<file path="src/rtl/calc_pkg.sv">
// calc_pkg: shared state encoding, operator codes and default width for the calculator sequencer.
package calc_pkg;

    localparam int W_DEF = 8;

    localparam logic OP_ADD = 1'b0;
    localparam logic OP_SUB = 1'b1;

    typedef enum logic [2:0] {
        S_A    = 3'd0,
        S_B    = 3'd1,
        S_EXEC = 3'd2,
        S_RES  = 3'd3,
        S_ERR  = 3'd4
    } state_t;

endpackage

</file>
<file path="src/rtl/calc_operand_reg.sv">
// calc_operand_reg: hex-digit shift-entry operand register with digit count, parallel load and clear.
module calc_operand_reg
    import calc_pkg::*;
#(
    parameter int W  = W_DEF,
    parameter int CW = $clog2(W / 4 + 1)
) (
    input  logic          clk,
    input  logic          rst_l,
    input  logic          clr_i,
    input  logic          load_i,
    input  logic [W-1:0]  load_val_i,
    input  logic [CW-1:0] load_cnt_i,
    input  logic          shift_i,
    input  logic [3:0]    key_i,
    output logic [W-1:0]  val_o
);

    localparam int N = W / 4;

    logic [W-1:0]  val_q, val_d;
    logic [CW-1:0] cnt_q, cnt_d;
    logic          take;

    // Clear beats load beats digit shift; digits beyond a full register are dropped.
    always_comb begin
        take  = shift_i && (cnt_q < CW'(N));
        val_d = clr_i ? '0 : load_i ? load_val_i : take ? ((val_q << 4) | W'(key_i)) : val_q;
        cnt_d = clr_i ? '0 : load_i ? load_cnt_i : take ? cnt_q + CW'(1) : cnt_q;
    end

    // Operand value and digit count registers.
    always_ff @(posedge clk or negedge rst_l) begin
        if (!rst_l) begin
            val_q <= '0;
            cnt_q <= '0;
        end else begin
            val_q <= val_d;
            cnt_q <= cnt_d;
        end
    end

    assign val_o = val_q;

endmodule

</file>
<file path="src/rtl/calc_sequencer.sv">
// calc_sequencer: keypad calculator control FSM driving an external add/sub ALU.
// Optional memory register enabled by defining CALC_MEM_EN.
module calc_sequencer
    import calc_pkg::*;
#(
    parameter int W           = W_DEF,
    parameter int ALU_TIMEOUT = 15
) (
    input  logic         clk,
    input  logic         rst_l,
    input  logic         key_valid,
    input  logic [3:0]   key_code,
    input  logic         op_add,
    input  logic         op_sub,
    input  logic         eq,
    input  logic         clr,
    input  logic         mem_save,
    input  logic         mem_recall,
    input  logic [W-1:0] alu_q,
    input  logic         alu_ovf,
    input  logic         alu_done,
    output logic         alu_start,
    output logic         alu_op,
    output logic [W-1:0] a,
    output logic [W-1:0] b,
    output logic [W-1:0] result,
    output logic         overflow,
    output logic         disp_sel,
    output logic         err,
    output logic [2:0]   state
);

    localparam int CW = $clog2(W / 4 + 1);
    localparam int TW = $clog2(ALU_TIMEOUT + 1);
    localparam logic [CW-1:0] FULL = CW'(W / 4);

    state_t         state_q;
    logic           alu_start_q, alu_op_q, overflow_q, err_q, disp_sel_q;
    logic [W-1:0]   result_q, mem_val;
    logic [TW-1:0]  tmo_q;
    logic           hi, e_eq, e_op, e_key, e_mr, in_a, in_b, in_res;
    logic           a_load, b_load, a_shift, b_shift;
    logic [W-1:0]   a_val, b_val;
    logic [CW-1:0]  a_cnt, b_cnt;

`ifdef CALC_MEM_EN
    logic           e_ms;
    logic [W-1:0]   mem_q;

    // Memory captures the shown result on request and survives clr.
    always_ff @(posedge clk or negedge rst_l) begin
        if (!rst_l)
            mem_q <= '0;
        else if (in_res && e_ms)
            mem_q <= result_q;
    end

    assign mem_val = mem_q;
`else
    logic unused_mem;

    assign unused_mem = mem_save | mem_recall;
    assign mem_val    = '0;
`endif

    // Priority decode (only the highest-priority input acts) and operand register controls.
    always_comb begin
        hi     = clr | eq | op_add | op_sub;
        e_eq   = eq & ~clr;
        e_op   = (op_add | op_sub) & ~eq & ~clr;
`ifdef CALC_MEM_EN
        e_ms   = mem_save & ~hi;
        e_mr   = mem_recall & ~hi;
        e_key  = key_valid & ~hi & ~mem_save & ~mem_recall;
`else
        e_mr   = 1'b0;
        e_key  = key_valid & ~hi;
`endif
        in_a    = state_q == S_A;
        in_b    = state_q == S_B;
        in_res  = state_q == S_RES;
        a_shift = in_a & e_key;
        b_shift = in_b & e_key;
        a_load  = (in_a & e_mr) | (in_res & (e_op | e_key));
        a_val   = in_res ? (e_op ? result_q : W'(key_code)) : mem_val;
        a_cnt   = (in_res & e_key) ? CW'(1) : FULL;
        b_load  = (in_a & e_op) | (in_b & e_mr) | (in_res & (e_op | e_key));
        b_val   = in_b ? mem_val : '0;
        b_cnt   = in_b ? FULL : '0;
    end

    calc_operand_reg #(.W(W), .CW(CW)) u_a (
        .clk        (clk),
        .rst_l      (rst_l),
        .clr_i      (clr),
        .load_i     (a_load),
        .load_val_i (a_val),
        .load_cnt_i (a_cnt),
        .shift_i    (a_shift),
        .key_i      (key_code),
        .val_o      (a)
    );

    calc_operand_reg #(.W(W), .CW(CW)) u_b (
        .clk        (clk),
        .rst_l      (rst_l),
        .clr_i      (clr),
        .load_i     (b_load),
        .load_val_i (b_val),
        .load_cnt_i (b_cnt),
        .shift_i    (b_shift),
        .key_i      (key_code),
        .val_o      (b)
    );

    // Sequencer FSM with registered ALU handshake, result latch and timeout watchdog.
    always_ff @(posedge clk or negedge rst_l) begin
        if (!rst_l) begin
            state_q     <= S_A;
            alu_start_q <= 1'b0;
            alu_op_q    <= OP_ADD;
            result_q    <= '0;
            overflow_q  <= 1'b0;
            err_q       <= 1'b0;
            disp_sel_q  <= 1'b0;
            tmo_q       <= '0;
        end else begin
            alu_start_q <= 1'b0;
            if (clr) begin
                state_q    <= S_A;
                result_q   <= '0;
                overflow_q <= 1'b0;
                err_q      <= 1'b0;
                disp_sel_q <= 1'b0;
                tmo_q      <= '0;
            end else begin
                case (state_q)
                    S_A: begin
                        if (e_op) begin
                            alu_op_q <= op_sub ? OP_SUB : OP_ADD;
                            state_q  <= S_B;
                        end
                    end
                    S_B: begin
                        if (e_eq) begin
                            alu_start_q <= 1'b1;
                            tmo_q       <= '0;
                            state_q     <= S_EXEC;
                        end else if (e_op) begin
                            alu_op_q <= op_sub ? OP_SUB : OP_ADD;
                        end
                    end
                    S_EXEC: begin
                        if (alu_done) begin
                            result_q   <= alu_q;
                            overflow_q <= alu_ovf;
                            disp_sel_q <= 1'b1;
                            state_q    <= S_RES;
                        end else if (tmo_q == TW'(ALU_TIMEOUT - 1)) begin
                            err_q   <= 1'b1;
                            state_q <= S_ERR;
                        end else begin
                            tmo_q <= tmo_q + TW'(1);
                        end
                    end
                    S_RES: begin
                        if (e_op) begin
                            alu_op_q   <= op_sub ? OP_SUB : OP_ADD;
                            disp_sel_q <= 1'b0;
                            state_q    <= S_B;
                        end else if (e_key) begin
                            overflow_q <= 1'b0;
                            disp_sel_q <= 1'b0;
                            state_q    <= S_A;
                        end
                    end
                    default: ;
                endcase
            end
        end
    end

    assign alu_start = alu_start_q;
    assign alu_op    = alu_op_q;
    assign result    = result_q;
    assign overflow  = overflow_q;
    assign disp_sel  = disp_sel_q;
    assign err       = err_q;
    assign state     = state_q;

endmodule
</file>
<file path="config.mk">
export PLATFORM = asap7
export DESIGN_NAME = calc_sequencer
export DESIGN_NICKNAME = d
export VERILOG_FILES = /design/src/rtl/calc_pkg.sv /design/src/rtl/calc_operand_reg.sv /design/src/rtl/calc_sequencer.sv
export SDC_FILE = /design/constraint.sdc
export NUM_CORES = 1
export LEC_CHECK = 0
export BUFFER_PORTS_ARGS = -buffer_cell BUFx2_ASAP7_75t_R
export CAP_MARGIN = 40
export CORE_AREA = 1 1 9.2 9.4
export CORNER = TC
export CTS_BUF_LIST = BUFx8_ASAP7_75t_R
export DETAILED_ROUTE_END_ITERATION = 8
export DIE_AREA = 0 0 10.2 10.4
export PLACE_DENSITY = 0.78
export SLEW_MARGIN = 20
export SYNTH_ARGS = -nofsm -noshare
export SYNTH_HDL_FRONTEND = slang
export SYNTH_SLANG_ARGS = --single-unit
</file>
<file path="constraint.sdc">
# times in ps, capacitances in fF
create_clock -name clk -period 250 [get_ports clk]
set_input_delay 0 -clock clk [delete_from_list [all_inputs] [get_ports clk]]
set_output_delay 0 -clock clk [all_outputs]
set_load 2 [all_outputs]
</file>
==> results of run 1 <==
worst paths after layout:
| check | startpoint | end | slack (ps) | cells after the start |
|---|---|---|---|---|
| worst min-delay path | alu_q[6] | result[6] | 0.8 | 3 |
| worst max register to register | state[2] | state[1] | -12 | 5 |
| worst max-delay path | state[2] | state[1] | -12 | 5 |
| min in group asynchronous | rst_l | tmo_q[1] | 14 | 3 |
| worst min register to register | tmo_q[3] | tmo_q[3] | 62 | 1 |
| max in group asynchronous | rst_l | tmo_q[2] | 157 | 4 |
cell type report:
cell class	instances	area (µm²)	area share
Clock buffer	5	0.875	0.0193
Clock inverter	2	0.146	0.00322
Inverter	42	1.88	0.0415
Multi-Input combinational cell	143	15.4	0.339
Sequential cell	40	15.2	0.334
Tap cell	60	1.75	0.0386
Tie cell	40	1.75	0.0386
Timing Repair Buffer	105	8.43	0.186
power by group:
part / switching (µW) / internal [µW] / total [µW] / leakage (µW)
clock network: 65.3 / 71.2 / 137 / 0.00135
registers: 26.2 / 163 / 190 / 0.00596
logic: 141 / 139 / 280 / 0.0283
logic make-up after synthesis:
logic type,Yosys count,synth area share
AOI/OAI and AO/OA,67,0.241
xor gates and xnor gates,1,0.00483
buffers and inverters,54,0.0944
DFF,40,0.457
other,1,0.00132
and+or+nand+nor,74,0.202
layer usage:
metal,vias up,GRT usage,share of wire
M1,1044,-,-
M2,1488,0.196,0.36
M3,179,0.165,0.49
M4,34,0.0311,0.11
M5,0,0.0290,0.038
M6,0,0,0
M7,-,0,0
through the flow:
step,area [µm²],TNS [ps],util
floorplan,35.1,-141,-
global placement,41.5,-33.0,0.628
detailed placement,41.5,-102,0.628
CTS,45.2,-70.9,0.684
global route,45.3,-330,0.687
finish,45.3,-157,0.687
repair_timing:
action                                  CTS  global route
gates cloned                              3             0
endpoints found under the setup margin   30            35
gates resized for setup                   5             3
setup buffers                             1             0
hold buffers                             28             0
pin swaps                                12             7
hold endpoints to repair                 56             0
cell usage in the layout (no fill, tap or decap):
cell	count
XOR2x2	1
INVx2	4
OA31x2	1
BUFx8	5
AO32x1	1
NAND2x2	4
OA211x2	22
AND2x4	1
AND5x1	1
NAND2x1	24
AO21x1	10
AOI211x1	4
OR2x2	6
OA21x2	13
OR3x2	1
BUFx3	18
NOR2x1	7
INVx1	39
AO31x2	1
OAI21x1	7
TIEHIx1	40
DFFASRHQNx1	40
BUFx2	80
AND2x2	4
OR5x1	1
OAI22x1	7
OR3x1	6
AOI21x1	2
AND4x1	6
BUFx6f	7
INVx4	1
AND3x1	5
OR4x1	7
NOR2x2	1
flip-flops by register name, summed over array words and instances (netlist names):
| signal | count |
|---|---|
| alu_op | 1 |
| alu_start | 1 |
| disp_sel | 1 |
| err | 1 |
| overflow | 1 |
| result | 8 |
| state | 3 |
| tmo_q | 4 |
| u_a.cnt_q | 2 |
| u_a.val_o | 8 |
| u_b.cnt_q | 2 |
| u_b.val_o | 8 |
critical path: stages, from the launching register on:
cell,delay [ps]
DFFASRHQNx1,79
INVx2,17
OR4x1,46
OR3x2,50
OA211x2,42
AO21x1,22
==> results.md, run 1 <==
- Share of cells above drive strength 1: 0.451
- DRC Markers: 0
- IO Port Bufs: 52
- Fin cells: 437
- Post-synth top cells: DFFASRHQNx1, INVx1, NAND2x1, OA211x2, OA21x2
- Sink Count: 40
- Die W: 10.2 µm
- WP data arrival: 305 ps
- Synthesized area: 33.2 µm²
- Core Region: 66.0 µm²
- Ys Warns: 1
- First-pass DRT Iterations: 3
- Register area share after synthesis: 0.457
- CTS tree: built
- Standard-cell rows: 30
- Total track usage: 0.0855
- H-tree Lvls: 2
- Maximum achievable frequency: 3820 MHz
- Synth top area cells: DFFASRHQNx1, OA211x2, NAND2x1
- Filler cells: 334
- Setup Viol. Count Final: 29
- Wl on M2: 257 µm
- Critical path class: reg -> reg
- Placed cell count: 398
- Final HPWL DP: 510 µm
- Final critical-path required period: 262 ps
- GR Overflow Total: 0
- Worst Setup Slack, final: -11.5 ps
- Clk root buf: BUFx8
- Number of global-route vias before repair: 2518
- Total of max-cap violations: 0
- Synth top area share: 0.457
- Setup Skew: 2.28 ps
- Final Power: 606 µW
- GPL Wtd Cong: 0.538
- Pwr Density: 13400 nW/µm²
- DP Worst Slack: -11.7 ps
- CP max FO: 7
- WP data required: 294 ps
- Predominant post-synthesis flop cell: DFFASRHQNx1
- Post-synth top area cell: DFFASRHQNx1
- Max-slew violation count: 0
- M4 Routed Length: 79 µm
- Ant diodes: 0
- Min-delay worst type: in -> reg
- Largest net degree at the start of global routing: 41
- Final Cycle Share: 1.05
- Drt initial violations: 63
- Failing checks: setup timing
- Static Leakage: 0.0356 µW
- Global-route wire length before repair: 1160 µm
- Clock Latency Late Sink: 48 ps
- Synth unique cells: 29
- Startpoint types: register
- Routed len/inst: 1.64 µm
- Worst-path clk slew: 16 ps
- Antenna Nets Post-Route: 0
- Most numerous cell in the Yosys netlist: DFFASRHQNx1
- Status: finished, violations left
- Worst-margin pin slew: 174 ps
- M3 Routed Length: 352 µm
- Final Hold Violating Endpoints: 0
- Mapped Avg Cell Area: 0.140 µm²
- # nets final: 400
- Vias/cell: 6.28
- Maximum clock insertion buffer count: 2
- Die Ht: 10.4 µm
- Synthesis-stage register bit count: 40
- Peak VDD IR: 0.00368 V
- CP endpoint kind: register
- Asr flop ratio synth: 1.00
- # IOs: 55
- Die area: 106 µm²
- Starting density of the core: 0.503
- Synthesized instance count: 237
- Clock buffer count from CTS: 5
- Area Overhead vs Synth: 36.5%
- Hold slack final: 0.843 ps
- Slew headroom: 0.455
- Unrepaired setup endpoints after global routing: true
- Detailed-route via count: 2745
- Final wirelength: 716 µm
No activity file was read; power rests on OpenSTA's default activity.
==> run 2, diff against run 1 <==
Settings changed: SKIP_CTS_REPAIR_TIMING from default to 1.
==> run 2 against run 1 <==
Compared with the run above:
- the flow finishes with violations (hold timing, setup timing)
- global-route usage shrank 0.64 points
- register-to-register slack is essentially flat
- critical path type unchanged
- clock power is essentially flat
- maximum frequency shrank 0.51%
- die area is the same
- first-iteration DRC count shrank 22%
==> results.md, run 2 (same netlist as run 1, synthesis figures left out) <==
- Drt initial violations: 49 (-22%)
- Number of global-route vias before repair: 2330 (-7.5%)
- Share of cells above drive strength 1: 0.452 (+0.00145)
- Detailed-route via count: 2739 (-0.22%)
- Core Region: 66.0 µm² (unchanged)
- Final Power: 602 µW (-0.66%)
- Vias/cell: 6.25 (-0.45%)
- Cell family with most CP delay: simple AND/OR/NAND/NOR gates
- Setup Viol. Count Final: 34 (+17%)
- Max-slew violation count: 0 (unchanged)
- Clock buffer count from CTS: 5 (unchanged)
- Global-route wire length before repair: 1070 µm (-7.2%)
- Failing checks: hold timing, setup timing
- Hold slack final: -12.4 ps (-13.3 ps)
- H-tree Lvls: 2 (unchanged)
- Clk root buf: BUFx8
- Static Leakage: 0.0358 µW (+0.54%)
- WP data required: 293 ps (about the same)
- DRC Markers: 0 (unchanged)
- Placed cell count: 398 (unchanged)
- Final Hold Violating Endpoints: 8 (+8)
- RR Startpoint: state[2]
- Antenna Nets Post-Route: 0 (unchanged)
- Most frequent cells in the layout: BUFx2, DFFASRHQNx1, TIEHIx1
- Final critical-path required period: 263 ps (+1.33 ps)
- DP Worst Slack: -11.7 ps (unchanged)
- Maximum achievable frequency: 3800 MHz (-0.51%)
- Worst-path cell with the longest stage delay: DFFASRHQNx1
- Die area: 106 µm² (unchanged)
- Total of max-cap violations: 0 (unchanged)
- GPL Wtd Cong: 0.538 (unchanged)
- Worst Setup Slack, final: -12.8 ps (-1.33 ps)
- RR Endpoint: state[1]
- Final Cycle Share: 1.05 (+0.00533)
- Filler cells: 318 (-4.8%)
- Final HPWL DP: 510 µm (unchanged)
- WP buf/inv: 1 (unchanged)
- # nets final: 401 (+0.25%)
- Maximum clock insertion buffer count: 2 (unchanged)
- Reg2reg setup slack: -13 ps (about the same)
- Pwr Density: 13300 nW/µm² (-0.63%)
- Levels on crit path: 5 (unchanged)
- Fin cells: 438 (+0.23%)
- IO Port Bufs: 52 (unchanged)
- Launch point of the worst path: state[2]
- R2R depth: 5 (unchanged)
- Status: finished, violations left
- Standard-cell rows: 30 (unchanged)
- WP data arrival: 306 ps (about the same)
- Startpoint types: register
- Slew headroom: 0.399 (-0.0556)
- CP endpoint kind: register
- Crit path cell chain: INVx2, OR4x1, OR3x2, OA211x2, AO21x1
- # IOs: 55 (unchanged)
- Fin util: 0.686 (about the same)
- Die Ht: 10.4 µm (unchanged)
- Setup Skew: 1.92 ps (-0.361 ps)
- Worst-path clk slew: 16 ps (about the same)
- CP max FO: 7 (unchanged)
- Largest net degree at the start of global routing: 41 (unchanged)
- Min-delay worst type: in -> async
- Ant diodes: 0 (unchanged)
- Peak VDD IR: 0.00363 V (-1.3%)
- GR Overflow Total: 0 (unchanged)
- Starting density of the core: 0.503 (unchanged)
- Worst-margin pin slew: 192 ps (+17.8 ps)
- Sink Count: 40 (unchanged)
- Die W: 10.2 µm (unchanged)
- Critical path class: reg -> reg
- Total track usage: 0.0790 (-0.00641)
- Worst stage delay on the critical path: 79 ps (about the same)
- Unrepaired setup endpoints after global routing: true
- Area Overhead vs Synth: 36.5% (about the same)
- Routed len/inst: 1.61 µm (-1.9%)
- CTS tree: built
- Commonest non-fill, non-tap cell in the layout: BUFx2
- Final wirelength: 704 µm (-1.7%)
- First-pass DRT Iterations: 3 (unchanged)
- Clock Latency Late Sink: 48 ps (about the same)
## run 2: cell types whose count changed in the layout (fill, tap and decap cells not counted), sizes merged
cell	delta
BUF	+1
## run 2: through the flow
step | cell area (µm²) | TNS (ps) | hold WS [ps]
floorplan | 35.1 | -141 | -21.2
global placement | 41.5 | -33.0 | 28.4
detailed placement | 41.5 | -102 | 29.3
CTS | 42.5 | -158 | -23.2
global route | 45.3 | -352 | 1.40
finish | 45.3 | -171 | -12.4
## run 2: routing by layer
layer,vias up,routed length (µm),global-route usage
M5,0,24,0.0290
M7,-,0,0
M4,33,87,0.0318
M3,191,341,0.144
M6,0,0,0
M1,1046,-,-
M2,1469,251,0.187
## run 2: final cells by class
cell class              count  area, µm²  area share
well taps                  60       1.75      0.0386
clock buffers               5      0.875      0.0193
clock inverters             2      0.146     0.00322
inverters                  42       1.88      0.0415
tie cells                  40       1.75      0.0386
multi-input cells         143       15.3       0.337
flip-flops and latches     40       15.2       0.335
repair buffers            106       8.47       0.187
## run 2: worst max-delay path by stage
stage / end
3_3_place_gp: tmo_q[3]
6_report: state[1]
2_1_floorplan: tmo_q[1]
3_5_place_dp: tmo_q[3]
5_1_grt: state[1]
4_1_cts: state[1]
## run 2: power by group
part / total, µW / internal [µW] / switching [µW]
logic: 276 / 136 / 140
clock network: 136 / 71.2 / 65.0
registers: 190 / 163 / 26.3
total: 602 / 371 / 231
==> run 3, diff against run 2 <==
Settings changed: CORE_AREA 1 1 9.2 9.4 to 1 1 9.1 9.3, DIE_AREA 0 0 10.2 10.4 to 0 0 10.1 10.3, PLACE_DENSITY 0.78 to 0.77.
Clock period 250 ps to 296 ps, I/O delays scaled along.
==> run 3 against run 2 <==
Compared with the run above:
- the flow finishes with violations (hold timing)
- non-clock buffer count fell by 15
- clock power fell by 4%
- die area down 1.9%
- first-iteration DRC count grew 24%
- maximum frequency fell by 8.7%
- combinational power down 25%
==> results.md, run 3 (same netlist as run 1, synthesis figures left out) <==
- Starting density of the core: 0.510 (+0.00674)
- Slew headroom: 0.410 (+0.0109)
- Ant diodes: 0 (unchanged)
- Max-slew violation count: 0 (unchanged)
- Hold slack final: -12.3 ps (+0.172 ps)
- M4 Routed Length: 68 µm (-22%)
- Total of max-cap violations: 0 (unchanged)
- Vias/cell: 6.29 (+0.56%)
- RR Endpoint: u_a.val_o[3]
- R2R depth: 6 (+1)
- CP endpoint kind: register
- DRC Markers: 0 (unchanged)
- Number of global-route vias before repair: 2275 (-2.4%)
- First-pass DRT Iterations: 4 (+1)
- IO Port Bufs: 52 (unchanged)
- RR Startpoint: state[1]
- Largest net degree at the start of global routing: 41 (unchanged)
- Setup TNS: 0 ps (+171 ps)
- Drt initial violations: 61 (+24%)
- WP data arrival: 318 ps (+12 ps)
- Area Overhead vs Synth: 30.9%
- CP max FO: 14 (+7)
- Antenna Nets Post-Route: 0 (unchanged)
- Die area: 104 µm² (-1.9%)
- Reg area: 15.2 µm² (unchanged)
- Static Leakage: 0.0323 µW (-9.9%)
- Max layer used: M5
- Setup Skew: 2.21 ps (+0.290 ps)
- M3 Routed Length: 312 µm (-8.5%)
- Filler cells: 371 (+17%)
- Standard-cell rows: 30 (unchanged)
- Routed len/inst: 1.54 µm (-4.0%)
- Maximum clock insertion buffer count: 2 (unchanged)
- Final Cycle Share: 0.972 (-0.0791)
- H-tree Lvls: 2 (unchanged)
- Detailed-route via count: 2660 (-2.9%)
- WP data required: 327 ps (+33 ps)
- Global-route wire length before repair: 1060 µm (-0.84%)
- Maximum achievable frequency: 3470 MHz (-8.7%)
- Failing checks: hold timing
- Die Ht: 10.3 µm (-0.96%)
- Sink Count: 40 (unchanged)
- Footprint of the multi-input gates: 14.9 µm² (-2.8%)
- Clock Latency Late Sink: 48 ps (about the same)
- Share of cells above drive strength 1: 0.416 (-0.0364)
- GPL Wtd Cong: 0.535 (-0.46%)
- Critical path class: reg -> reg
- Most frequent cells in the layout: BUFx2, DFFASRHQNx1, TIEHIx1
- Reg2reg setup slack: 8 ps (+21 ps)
- GR Overflow Total: 0 (unchanged)
- Wl on M2: 245 µm (-2.4%)
- Commonest non-fill, non-tap cell in the layout: BUFx2
- Status: finished, violations left
- Total track usage: 0.0774 (-0.00168)
- Final wirelength: 653 µm (-7.2%)
- Final Hold Violating Endpoints: 6 (-2)
- Min-delay worst type: in -> async
- CTS tree: built
- Pwr Density: 11500 nW/µm² (-13%)
- Worst-margin pin slew: 189 ps (-3.50 ps)
- Worst-path clk slew: 16 ps (about the same)
- # nets final: 385 (-4.0%)
- Final HPWL DP: 477 µm (-6.4%)
- Peak VDD IR: 0.00296 V (-18%)
- Unrepaired setup endpoints after global routing: false
- Clk root buf: BUFx8
- Setup Viol. Count Final: 0 (-100%)
- # IOs: 55 (unchanged)
- Clock buffer count from CTS: 5 (unchanged)
- Final critical-path required period: 288 ps (+25.0 ps)
- Die W: 10.1 µm (-0.98%)
- Core Region: 65.2 µm² (-1.3%)
- Startpoint types: register
## run 3: cell count changes in the layout (fill, tap and decap cells not counted), moves of 4 or more
cell,delta
BUFx3,-11
NAND2x2,-4
NAND2x1,+4
BUFx6f,-5
## run 3: power by group
group | leakage [µW] | internal, µW | switching (µW) | total [µW]
combinational | 0.0247 | 101 | 108 | 208
clock | 0.00164 | 72.3 | 57.2 | 130
sequential | 0.00596 | 138 | 24.6 | 163
## run 3: cell type report
cell class	instances	area share
clock inverter	2	0.00402
timing repair buffer	91	0.158
sequential	40	0.349
multi-input combinational	142	0.342
tie	40	0.0402
clock buffer	6	0.0241
tap	60	0.0402
inverter	42	0.0432
## run 3: per-layer routing
metal / vias to the layer above / track usage
M7: - / 0
M6: 0 / 0
M5: 0 / 0.0250
M4: 30 / 0.0299
M3: 163 / 0.141
M2: 1454 / 0.187
M1: 1013 / -
## run 3: worst max path at each step
stage,from,end,cells after the start
global route,state[1],u_a.val_o[2],6
CTS,state[1],u_a.val_o[0],6
finish,state[1],u_a.val_o[3],6
detailed placement,state[1],tmo_q[1],4
global placement,state[1],tmo_q[1],4
floorplan,state[0],u_a.cnt_q[1],6
## run 3: critical path, cell delays in order, from the launching register on
cell and delay (ps):
DFFASRHQNx1 90, BUFx3 36, OR5x1 41, BUFx3 34, OR2x2 31, AOI211x1 15
AO21x1 19
## run 3: through the flow
stage                     instance area, µm²  total power [µW]  setup slack, ps   util  cells
after detailed placement                40.2               365             13.6  0.617    387
after CTS                               41.5               494             11.4  0.636    395
after global placement                  40.2               363             17.0  0.617    387
final                                   43.5               501             8.19  0.667    423
after floorplan                         34.9               314             22.5      -    276
after global routing                    43.5               519             1.00  0.667    423
